File: src/rtl/k423_mem_arbiter.sv
// Shares one memory port between fetch (IF) and LSU. Zero-latency request/response paths.
// Backpressure: a stalled request locks the grant; a full ID FIFO blocks both requesters.
module k423_mem_arbiter #(
  parameter int ADDR_W     = 32,
  parameter int DATA_W     = 32,
  parameter int OSTD_DEPTH = 4,
  parameter int STARVE_MAX = 4
) (
  input  logic              clk_i,
  input  logic              rst_i,
  input  logic              if_flush_i,
  input  logic              if_req_vld_i,
  input  logic [ADDR_W-1:0] if_req_addr_i,
  output logic              if_req_rdy_o,
  output logic              if_rsp_vld_o,
  output logic [DATA_W-1:0] if_rsp_rdata_o,
  input  logic              ls_req_vld_i,
  input  logic              ls_req_wen_i,
  input  logic [ADDR_W-1:0] ls_req_addr_i,
  input  logic [DATA_W-1:0] ls_req_wdata_i,
  output logic              ls_req_rdy_o,
  output logic              ls_rsp_vld_o,
  output logic [DATA_W-1:0] ls_rsp_rdata_o,
  output logic              mem_req_vld_o,
  output logic              mem_req_wen_o,
  output logic [ADDR_W-1:0] mem_req_addr_o,
  output logic [DATA_W-1:0] mem_req_wdata_o,
  input  logic              mem_req_rdy_i,
  input  logic              mem_rsp_vld_i,
  input  logic [DATA_W-1:0] mem_rsp_rdata_i,
  output logic              err_o
);

  localparam int PTR_W = $clog2(OSTD_DEPTH);
  localparam int CNT_W = $clog2(OSTD_DEPTH + 1);
  localparam int STV_W = $clog2(STARVE_MAX + 1);
  localparam logic OWN_IF = 1'b0;
  localparam logic OWN_LS = 1'b1;

  logic [CNT_W-1:0] cnt_q, cnt_d;
  logic [PTR_W-1:0] wr_ptr_q, rd_ptr_q;
  logic             owner_q [OSTD_DEPTH];
  logic             kill_q  [OSTD_DEPTH];
  logic [STV_W-1:0] starve_q, starve_d;
  logic             lock_q, lock_d;
  logic             lock_own_q, lock_own_d;
  logic             err_q, err_d;

  logic full, empty, starved;
  logic grant_if, grant_ls;
  logic fire, if_fire, pop;
  logic head_own, head_kill;

  assign full    = (cnt_q == CNT_W'(OSTD_DEPTH));
  assign empty   = (cnt_q == '0);
  assign starved = (starve_q == STV_W'(STARVE_MAX));

  // Locked owner keeps the port while still valid; otherwise LSU priority with IF starvation override
  always_comb begin
    grant_if = 1'b0;
    grant_ls = 1'b0;
    if (!full && !rst_i) begin
      if (lock_q && lock_own_q == OWN_LS && ls_req_vld_i) begin
        grant_ls = 1'b1;
      end else if (lock_q && lock_own_q == OWN_IF && if_req_vld_i) begin
        grant_if = 1'b1;
      end else if (ls_req_vld_i && if_req_vld_i) begin
        grant_if = starved;
        grant_ls = ~starved;
      end else begin
        grant_ls = ls_req_vld_i;
        grant_if = if_req_vld_i;
      end
    end
  end

  assign mem_req_vld_o   = grant_if | grant_ls;
  assign mem_req_wen_o   = grant_ls & ls_req_wen_i;
  assign mem_req_addr_o  = grant_ls ? ls_req_addr_i : if_req_addr_i;
  assign mem_req_wdata_o = grant_ls ? ls_req_wdata_i : '0;

  assign fire         = mem_req_vld_o & mem_req_rdy_i;
  assign if_fire      = fire & grant_if;
  assign if_req_rdy_o = grant_if & mem_req_rdy_i & ~full;
  assign ls_req_rdy_o = grant_ls & mem_req_rdy_i & ~full;

  assign head_own       = owner_q[rd_ptr_q];
  assign head_kill      = kill_q[rd_ptr_q];
  assign pop            = mem_rsp_vld_i & ~empty & ~rst_i;
  assign if_rsp_vld_o   = pop & (head_own == OWN_IF) & ~head_kill;
  assign ls_rsp_vld_o   = pop & (head_own == OWN_LS) & ~head_kill;
  assign if_rsp_rdata_o = mem_rsp_rdata_i;
  assign ls_rsp_rdata_o = mem_rsp_rdata_i;
  assign err_o          = err_q;

  always_comb begin
    cnt_d = cnt_q;
    if (fire && !pop)      cnt_d = cnt_q + CNT_W'(1);
    else if (!fire && pop) cnt_d = cnt_q - CNT_W'(1);

    starve_d = starve_q;
    if (if_fire)                       starve_d = '0;
    else if (if_req_vld_i && !starved) starve_d = starve_q + STV_W'(1);

    lock_d     = mem_req_vld_o & ~mem_req_rdy_i;
    lock_own_d = grant_ls;
    err_d      = err_q | (mem_rsp_vld_i & empty);
  end

  always_ff @(posedge clk_i or posedge rst_i) begin
    if (rst_i) begin
      cnt_q      <= '0;
      wr_ptr_q   <= '0;
      rd_ptr_q   <= '0;
      starve_q   <= '0;
      lock_q     <= 1'b0;
      lock_own_q <= OWN_IF;
      err_q      <= 1'b0;
      for (int i = 0; i < OSTD_DEPTH; i++) begin
        owner_q[i] <= OWN_IF;
        kill_q[i]  <= 1'b0;
      end
    end else begin
      cnt_q      <= cnt_d;
      starve_q   <= starve_d;
      lock_q     <= lock_d;
      lock_own_q <= lock_own_d;
      err_q      <= err_d;
      if (if_flush_i) begin
        for (int i = 0; i < OSTD_DEPTH; i++) begin
          if (owner_q[i] == OWN_IF) kill_q[i] <= 1'b1;
        end
      end
      // The push lands after the flush sweep so a same-cycle IF push is also killed
      if (fire) begin
        owner_q[wr_ptr_q] <= grant_ls;
        kill_q[wr_ptr_q]  <= grant_if & if_flush_i;
        wr_ptr_q          <= wr_ptr_q + PTR_W'(1);
      end
      if (pop) rd_ptr_q <= rd_ptr_q + PTR_W'(1);
    end
  end

endmodule

File: config.mk
export PLATFORM = ihp-sg13g2
export DESIGN_NAME = k423_mem_arbiter
export DESIGN_NICKNAME = d
export VERILOG_FILES = /design/src/rtl/k423_mem_arbiter.sv
export SDC_FILE = /design/constraint.sdc
export NUM_CORES = 1
export LEC_CHECK = 0
export ABC_AREA = 1
export BUFFER_PORTS_ARGS = -buffer_cell sg13g2_buf_4
export CAP_MARGIN = 20
export CORE_UTILIZATION = 39
export CTS_CLUSTER_DIAMETER = 150
export DETAILED_ROUTE_END_ITERATION = 10
export GPL_TIMING_DRIVEN = 0
export PLACE_DENSITY = 0.87
export SLEW_MARGIN = 20
export SYNTH_ARGS = -nofsm -noshare
export SYNTH_HDL_FRONTEND = slang
export SYNTH_SLANG_ARGS = --single-unit
File: constraint.sdc
create_clock -name clk_i -period 1.9 [get_ports clk_i]
set_input_delay 0.095 -clock clk_i [delete_from_list [all_inputs] [get_ports clk_i]]
set_output_delay 0.095 -clock clk_i [all_outputs]
set_load 0.02 [all_outputs]
==> Word level (Yosys, flattened, before mapping) <==
Index checks and enable logic that the tools add are counted.
{ "word_totals": {"reg_bits": 21, "out_inout_bits": 135, "wordCells": 101} }
{ "classes": {"addsub": 5, "magnitude_cmp": 3, "eq_ne": 2, "mux": 30, "bitwise_logic": 28, "reduce_logical": 18} }
{ "ops": {"columns": ["operator", "n"], "rows": [
  ["$mux 32", 2],
  ["$mux 1", 17],
  ["$and 1x1->1", 16],
  ["$mux 3", 4],
  ["$logic_and 1x1->1", 10],
  ["$bwmux 4", 2],
  ["$mux 4", 2],
  ["$not 1->1", 8],
  ["$add 3x1->3 const B", 2],
  ["$eq 3x3->1 const B", 2],
  ["$ge 3x3->1 const B", 2],
  ["$not 2->3", 2],
  ["$logic_not 1->1", 5],
  ["$add 2x1->2 const B", 2],
  ["$bmux 1 s2", 2],
  ["$reduce_bool 2->1", 2],
  ["$logic_not 3->1", 1],
  ["$lt 3x1->1 const B", 1],
  ["$sub 3x1->3 const B", 1],
  ["$demux 1 s2", 1],
  ["$or 1x1->1", 2]
]} }

==> Longest topological paths before layout <==
Gate-level depths: netlist of the first run.
{ "depth": {"depth_word": 12, "depth_mapped": 9, "mapped_depth_nobuf": 9} }

==> Least setup slack after synthesis of the first run <==
OpenSTA, ideal clock, no wires.
{ "synth_path": {"path_kind": "input to output", "startpoint": "input port rst_i", "endpoint": "output port mem_req_addr_o[10]", "arrival_time_ns": 1.269, "required_time_ns": 1.805, "setup_slack_ns": 0.536, "stages": 5, "n_path_buf": 1, "path_cell_list": "inv_1 -> nand2_2 -> nor3_2 -> buf_8 -> mux2_1"} }
{ "synth_via": {"elab_chain_len": 4} }
{ "synth_rtl": {"columns": ["element", "line", "rtl"], "rows": [
  ["start: declaration", "10", "input logic rst_i,"],
  ["$logic_not 1->1 (no source line)", null, null],
  ["$logic_and 1x1->1", "62", "if (!full && !rst_i) begin"],
  ["$mux 1", "62", null],
  ["$mux 32", "79", "assign mem_req_addr_o = grant_ls ? ls_req_addr_i : if_req_addr_i;"],
  ["end: declaration", "26", "output logic [ADDR_W-1:0] mem_req_addr_o,"]
]} }
Every way passes these cells.

==> Worst setup path after layout of the first run <==
{ "layout_path": {"startpoint": "register starve_q[1]", "endpoint": "output port mem_req_wdata_o[10]"} }
{ "layout_via": {"elab_chain_len": 7} }
{ "layout_rtl": {"columns": ["element", "line", "rtl"], "rows": [
  ["start: declaration", "44", "logic [STV_W-1:0] starve_q, starve_d;"],
  ["start signal: assignment", "125", "starve_q <= starve_d;"],
  ["$eq 3x3->1", "56", "assign starved = (starve_q == STV_W'(STARVE_MAX));"],
  ["$not 1->1", "69", "grant_ls = ~starved;"],
  ["$mux 1", "67", "end else if (ls_req_vld_i && if_req_vld_i) begin"],
  ["$mux 1", "65", "end else if (lock_q && lock_own_q == OWN_IF && if_req_vld_i) begin"],
  ["$mux 1", "63", "if (lock_q && lock_own_q == OWN_LS && ls_req_vld_i) begin"],
  ["$mux 1", "62", null],
  ["$mux 32", "80", "assign mem_req_wdata_o = grant_ls ? ls_req_wdata_i : '0;"],
  ["end: declaration", "27", "output logic [DATA_W-1:0] mem_req_wdata_o,"]
]} }
Every way passes these cells.

==> flow_summary.json, run 1 <==
{
  "status": "completed",
  "cp_data_required_time_ps": 1800,
  "synth-seq-cells": 21,
  "final_max_slew_viol_count": 0,
  "powerDensity_nw_per_um2": 337,
  "synthToLayoutAreaGrowth_pct": 102,
  "skew_ps": 4.05,
  "route.detailed.drc": 0,
  "portBuffers": 238,
  "layout_commonest_cell": "buf_4",
  "yosysSeqAreaShare": 0.287,
  "num_antenna_cells": 0,
  "globalplace.congestion": 0.664,
  "place_area_um2": 7130,
  "postLayoutCoreUtil": 0.801,
  "cts.htree.levels": 2,
  "cts.clk_slew.worst_paths_ps": 40,
  "cts_tree": "built",
  "grt_pass1_wl_um": 22000,
  "timing.final.ws_setup_ps": 161,
  "routed_wl_um": 15300,
  "drv_cap": 0,
  "netlist_area_um2": 3590,
  "hp-start": "mem_rsp_vld_i",
  "fin_cells": 528,
  "antenna_found_initial": 0,
  "dieArea_um2": 17100,
  "hold_viol": 0,
  "die_x_um": 131,
  "power.leakage_nw": 200,
  "slew-limit-headroom": 0.886,
  "ant_nets": 0,
  "tightest_slew_ps": 286,
  "cts_sinks": 21,
  "startpoint_type": "register",
  "clk_latency_ps": 190,
  "grt_pass1_vias": 2716,
  "dpl.hpwl_um": 14300,
  "rows": 25,
  "period_needed_ps": 1740,
  "cp_data_arrival_time_ps": 1640,
  "die_h_um": 131,
  "fmax_ghz": 0.575,
  "nFillCells": 375,
  "finalSetupViolCount": 0,
  "netlist-cell-type-count": 27,
  "vias": 2523,
  "initial_core_util": 0.397,
  "dr.pass1.iters": 4,
  "stdcell_area_um2": 7230,
  "numCtsBuffers": 5,
  "ys_warn_count": 1,
  "grt.overflow.total": 0,
  "drv_fanout": 0,
  "cp_max_fo": 8,
  "via_per_inst": 4.78,
  "grt_util_all_layers": 0.121,
  "cts-root-buf": "buf_4",
  "post-place-ws_ps": -192,
  "dp_cells": 518,
  "rsz0062_at_grt": "no",
  "ir_drop_mv": 6.37,
  "clock_path_buffers": 2,
  "fin_nets": 663,
  "syn_inst": 268,
  "mostFrequentLayoutCells": "243 x buf_4, 78 x buf_1, 32 x mux2_1",
  "first_iter_violations": 128,
  "nWellTaps": 0,
  "synth_area_per_cell_um2": 13.4,
  "path_class": "register to output pin",
  "core_um2": 9030,
  "whs_path_depth": 2,
  "rrSetupSlack_ps": 640,
  "holdCritPathClass": "primary input to register",
  "end_kind": "output pin",
  "fin_crit_sh": 0.915,
  "io_pins": 271,
  "drive_gt1_frac": 0.527,
  "reg2reg_from": "cnt_q[0]",
  "cp-startpoint": "starve_q[1]",
  "rr_worst_depth": 8,
  "grt_max_degree": 9,
  "syn_nets": 404,
  "routedWlPerCell_um": 28.9
}
## cells by family after synthesis
logic type | after synthesis | synth area share
and+or+nand+nor | 94 | 0.247
buffers and inverters | 91 | 0.215
muxes | 32 | 0.162
AOI/OAI and AO/OA | 23 | 0.0612
DFF | 21 | 0.287
xor gates and xnor gates | 7 | 0.0283
## report_power, final
group / internal (mW) / switching [mW]
combinational: 0.740 / 0.618
clock: 0.102 / 0.0984
sequential: 0.816 / 0.0659
total: 1.66 / 0.782
## state kept, by name, indices dropped and copies added, names as in the netlist
signal / count
lock_own_q: 1
rd_ptr_q: 2
cnt_q: 3
lock_q: 1
starve_q: 3
wr_ptr_q: 2
kill_q: 4
err_o: 1
owner_q: 4
## what timing repair did
action	CTS	global route
endpoints found under the hold margin	0	0
gates cloned	0	0
resized for setup	0	1
setup buffers	2	0
pin swaps	1	0
setup endpoints to repair	16	30
hold buffers	0	0
## cells in the mapped netlist (all sizes together)
cell	count	share of area
a21o	1	0.0035
and2	2	0.0051
nor2	9	0.020
nor2b	37	0.11
dfrbpq	21	0.29
mux2	32	0.16
nand4	1	0.0030
nand2b	6	0.015
o21ai	13	0.033
nand3	6	0.015
xnor2	7	0.028
nor3	4	0.012
buf	72	0.19
nand3b	1	0.0035
inv	19	0.029
a22oi	1	0.0030
a21oi	8	0.022
nand2	28	0.060
## worst max-delay path: stages, from the launching register on
cell and delay [ps]:
dfrbpq_1 170, inv_1 60, nand3b_1 170, nor2_1 120, nor3_2 70, inv_2 50, buf_8 70, buf_1 240
buf_16 150, buf_1 200, nor2b_2 70, buf_4 90
## final cells by class
| cell class | instances | area [um^2] | area share |
|---|---|---|---|
| plain buffers | 72 | 666 | 0.0920 |
| clock buffers | 5 | 72.6 | 0.0100 |
| clock inverters | 3 | 16.3 | 0.00226 |
| inverters | 19 | 105 | 0.0145 |
| multi-input cells | 156 | 1790 | 0.247 |
| flip-flops and latches | 21 | 1030 | 0.142 |
| repair buffers | 252 | 3560 | 0.492 |
## metal layers
layer   routed length, um  track usage
Metal2               8710        0.323
Metal3               6260        0.176
Metal4                236      0.00138
Metal5                 61      0.00187
## metrics by stage
step	power, mW	setup TNS [ps]	hold slack [ps]
CTS	2.46	0	94.7
floorplan	1.65	0	221
finish	2.44	0	102
global placement	2.19	0	279
detailed placement	2.25	-2900	281
global route	2.57	0	84.8
## final timing paths
check	endpoint
max	mem_req_wdata_o[10]
min	err_o
max reg2reg	owner_q[0]
min reg2reg	err_o
max in group asynchronous	owner_q[2]
min in group asynchronous	starve_q[0]
(Power assumes the default switching activity.)
==> run 2, diff against run 1 <==
Settings changed: CELL_PAD_IN_SITES_DETAIL_PLACEMENT set to 2, CELL_PAD_IN_SITES_GLOBAL_PLACEMENT set to 2, CORE_UTILIZATION 39 to 19, PLACE_DENSITY 0.87 to 0.89.
==> run 2 against run 1 <==
  * Sequential share of layout area about the same
  * Setup slack better by 11 ps
  * Register-to-register slack about the same
  * Final cell count down 0.19%
  * Combinational power about the same
  * Largest cell class unchanged
  * Critical endpoint is now mem_req_addr_o[20]
  * Power up 1.1%
  * Clock-buffer cell count unchanged
  * Via count down 7.1%
  * Fmax up 0.65%
  * Critical path depth unchanged
  * First-iteration DRC count down 60%
==> flow_summary.json, run 2 (synthesis gave the netlist of run 1 again) <==
{
  "wl_metal2_um": 9850,
  "antenna_found_initial": 0,
  "cp-startpoint": "rst_i",
  "die_x_um": 172,
  "portBuffers": 238,
  "mostFrequentLayoutCells": "243 x buf_4, 75 x buf_1, 32 x mux2_1",
  "holdCritPathClass": "primary input to register",
  "fmax_ghz": 0.579,
  "final_max_slew_viol_count": 0,
  "clock_path_buffers": 2,
  "grt_pass1_wl_um": 23500,
  "synthToLayoutAreaGrowth_pct": 102,
  "finalSetupViolCount": 0,
  "numCtsBuffers": 5,
  "nFillCells": 1232,
  "nWellTaps": 0,
  "cp-endpoint": "mem_req_addr_o[20]",
  "reg2reg_from": "cnt_q[0]",
  "cts.htree.levels": 2,
  "ant_nets": 0,
  "fin_tns_setup_ps": 0,
  "globalplace.congestion": 0.635,
  "multi_input_area_um2": 1790,
  "drive_gt1_frac": 0.531,
  "place_area_um2": 7130,
  "stdcell_area_um2": 7230,
  "wl_metal3_um": 6740,
  "tightest_slew_ps": 318,
  "first_iter_violations": 51,
  "dr.pass1.iters": 4,
  "routedWlPerCell_um": 31.5,
  "metal4_length_um": 2,
  "route.detailed.drc": 0,
  "status": "completed",
  "layout_commonest_cell": "buf_4",
  "io_pins": 271,
  "postLayoutCoreUtil": 0.399,
  "reg_top3": "kill_q (4), owner_q (4)",
  "core_um2": 18100,
  "grt_pass1_vias": 2846,
  "slew-limit-headroom": 0.873,
  "initial_core_util": 0.198,
  "cts-root-buf": "buf_4",
  "rr_worst_depth": 8,
  "cts.clk_slew.worst_paths_ps": 50,
  "ctsHoldBuffers": 0,
  "regArea_um2": 1030,
  "hold_viol": 0,
  "fin_crit_sh": 0.909,
  "grt.overflow.total": 0,
  "period_needed_ps": 1730,
  "rrSetupSlack_ps": 640,
  "powerDensity_nw_per_um2": 341,
  "cts_tree": "built",
  "grt_util_all_layers": 0.0734,
  "end_kind": "output pin",
  "cp_data_arrival_time_ps": 1630,
  "startpoint_type": "primary input",
  "path_class": "primary input to output pin",
  "ir_drop_mv": 4.86,
  "cp_data_required_time_ps": 1800,
  "cts_sinks": 21,
  "routed_wl_um": 16600,
  "die_h_um": 172,
  "skew_ps": 4.43,
  "clk_latency_ps": 200,
  "drv_fanout": 0,
  "rows": 35,
  "via_per_inst": 4.45,
  "vias": 2345,
  "num_antenna_cells": 0,
  "dieArea_um2": 29700,
  "cp_max_fo": 8,
  "grt_max_degree": 9,
  "dpl.hpwl_um": 15500,
  "fin_nets": 662,
  "rsz0062_at_grt": "no",
  "drv_cap": 0,
  "power.leakage_nw": 742,
  "r2r-end": "kill_q[0]"
}
## run 2: layer usage
metal   part of all wire  GRT usage  vias up
Metal1                 -          -     1328
Metal2              0.59      0.194     1015
Metal3              0.41      0.109        2
Metal4           0.00012          0        0
Metal5                 0          0        -
## run 2: layout make-up
cell class | count | share of cell area
timing repair buffer | 251 | 0.492
multi-input combinational | 156 | 0.247
sequential | 21 | 0.142
buffer | 72 | 0.0921
inverter | 19 | 0.0146
clock buffer | 5 | 0.0100
clock inverter | 3 | 0.00226
## run 2: critical path: stages
cell and delay, ps:
buf_4 60, inv_1 30, buf_1 170, buf_2 200
nand2_2 110, nor3_2 150, buf_2 190, buf_8 110
buf_1 210, mux2_1 220, buf_4 90
## run 2: how the worst min path moves through the flow
stage | from | cells after the start | endpoint | slack (ps)
after global placement | err_o | 1 | err_o | 280
final | mem_rsp_vld_i | 2 | err_o | 90
after global routing | mem_rsp_vld_i | 2 | err_o | 80
after CTS | mem_rsp_vld_i | 2 | err_o | 90
after floorplan | mem_req_rdy_i | 2 | wr_ptr_q[0] | 220
after detailed placement | err_o | 1 | err_o | 280
## run 2: metrics by stage
stage	setup slack [ps]	instances	hold WS [ps]	total power, mW
after floorplan	536	268	221	1.65
after global placement	45.0	506	278	2.21
after detailed placement	-337	518	281	2.28
after CTS	46.0	527	88.8	2.50
after global routing	3.36	527	84.0	2.61
final	173	527	94.2	2.47
## run 2: repair_timing
action	4_1_cts	5_1_grt
gates resized for setup	1	1
hold endpoints to repair	0	0
setup buffers	1	0
endpoints found under the setup margin	48	16
pin swaps	1	0
## run 2: power by group
| part | internal [mW] | total (mW) | switching (mW) |
|---|---|---|---|
| clock network | 0.102 | 0.212 | 0.109 |
| logic | 0.740 | 1.37 | 0.632 |
| registers | 0.816 | 0.884 | 0.0679 |
==> run 3, diff against run 2 <==
Settings changed: CELL_PAD_IN_SITES_DETAIL_PLACEMENT 2 to 1, CELL_PAD_IN_SITES_GLOBAL_PLACEMENT 2 to 1, CORE_UTILIZATION 19 to 25, PLACE_DENSITY 0.89 to 0.87.
==> run 3 against run 2 <==
  * Register-to-register slack better by 20 ps
  * Sequential share of layout area about the same
  * Critical path depth unchanged
  * Power is 0.80% lower
  * Sequential power is essentially flat
  * Clock-buffer cell count unchanged
  * Clock skew fell by 1.5 ps
==> flow_summary.json, run 3 (synthesis gave the netlist of run 1 again) <==
{
  "status": "completed",
  "drv_cap": 0,
  "stdcell_area_um2": 7240,
  "synthToLayoutAreaGrowth_pct": 102,
  "top_layer": "Metal4",
  "rows": 31,
  "nWellTaps": 0,
  "route.detailed.drc": 0,
  "dieArea_um2": 24000,
  "vias": 2439,
  "routed_wl_um": 15500,
  "nFillCells": 1022,
  "path_class": "primary input to output pin",
  "dr.pass1.iters": 4,
  "tightest_slew_ps": 298,
  "rsz0062_at_grt": "no",
  "powerDensity_nw_per_um2": 338,
  "numCtsBuffers": 5,
  "cts_sinks": 21,
  "fin_crit_sh": 0.893,
  "metal4_length_um": 167,
  "place_area_um2": 7130,
  "grt_pass1_vias": 2853,
  "cts.clk_slew.worst_paths_ps": 40,
  "holdCritPathClass": "primary input to register",
  "clk_latency_ps": 190,
  "portBuffers": 238,
  "antenna_found_initial": 0,
  "grt_pass1_wl_um": 22900,
  "die_h_um": 155,
  "io_pins": 271,
  "globalplace.congestion": 0.618,
  "finalSetupViolCount": 0,
  "timing.final.ws_setup_ps": 204,
  "die_x_um": 155,
  "power.leakage_nw": 444,
  "post-place-ws_ps": -314,
  "first_iter_violations": 98,
  "fin_tns_setup_ps": 0,
  "slew-limit-headroom": 0.881,
  "end_kind": "output pin",
  "initial_core_util": 0.256,
  "cp_max_fo": 8,
  "p_total_mw": 2.45,
  "via_per_inst": 4.62,
  "wl_metal3_um": 6340,
  "fin_nets": 663,
  "core_um2": 14000,
  "drive_gt1_frac": 0.528,
  "postLayoutCoreUtil": 0.517,
  "whs_ps": 104,
  "cts.htree.levels": 2,
  "dpl.hpwl_um": 14500,
  "reg_top3": "kill_q (4), owner_q (4)",
  "skew_ps": 2.93,
  "mostFrequentLayoutCells": "243 x buf_4, 77 x buf_1, 32 x mux2_1",
  "startpoint_type": "primary input",
  "clock_path_buffers": 2,
  "num_antenna_cells": 0,
  "hold_viol": 0,
  "cts-root-buf": "buf_4",
  "drv_fanout": 0,
  "fmax_ghz": 0.590,
  "routedWlPerCell_um": 29.4,
  "fin_cells": 528,
  "ir_drop_mv": 11.1,
  "cp_data_arrival_time_ps": 1600,
  "period_needed_ps": 1700,
  "ant_nets": 0,
  "layout_commonest_cell": "buf_4",
  "grt_max_degree": 9,
  "wl_metal2_um": 9050,
  "cp_data_required_time_ps": 1800,
  "grt_util_all_layers": 0.0874,
  "dp_cells": 518,
  "grt.overflow.total": 0,
  "cts_tree": "built",
  "final_max_slew_viol_count": 0,
  "ctsHoldBuffers": 0
}
==> run 3: worst paths after layout <==
path | start | endpoint | slack [ps] | depth (start not counted)
worst max-delay path | rst_i | mem_req_addr_o[13] | 200 | 11
worst min-delay path | mem_rsp_vld_i | err_o | 100 | 2
worst max register to register | cnt_q[0] | kill_q[0] | 660 | 8
worst min register to register | err_o | err_o | 290 | 1
max in group asynchronous | rst_i | cnt_q[2] | 1340 | 4
min in group asynchronous | rst_i | starve_q[0] | 290 | 3
==> run 3: timing repair <==
item	CTS	global route
setup buffers	2	0
pin swaps	1	0
endpoints found under the setup margin	48	40
gates resized for setup	0	2
==> run 3: where the power goes <==
part / switching (mW) / total (mW) / internal (mW)
combinational: 0.622 / 1.36 / 0.740
sequential: 0.0648 / 0.881 / 0.816
clock: 0.102 / 0.204 / 0.102
==> run 3: area by class of cell <==
| type | instances | area [um^2] | area share |
|---|---|---|---|
| flip-flops and latches | 21 | 1030 | 0.142 |
| clock inverters | 3 | 16.3 | 0.00226 |
| multi-input cells | 156 | 1790 | 0.247 |
| plain buffers | 72 | 666 | 0.0920 |
| clock buffers | 5 | 72.6 | 0.0100 |
| inverters | 19 | 105 | 0.0145 |
| repair buffers | 252 | 3560 | 0.492 |
==> run 3: critical path, stage by stage <==
cell,delay [ps]
buf_4,60
inv_1,30
buf_1,160
buf_2,200
nand2_2,100
nor3_2,130
buf_1,200
buf_8,120
buf_1,200
mux2_1,220
buf_4,90
==> run 3: layer usage <==
metal | global-route usage | vias to the layer above
Metal1 | - | 1330
Metal2 | 0.231 | 1095
Metal3 | 0.130 | 14
Metal4 | 0 | 0
Metal5 | 0 | -
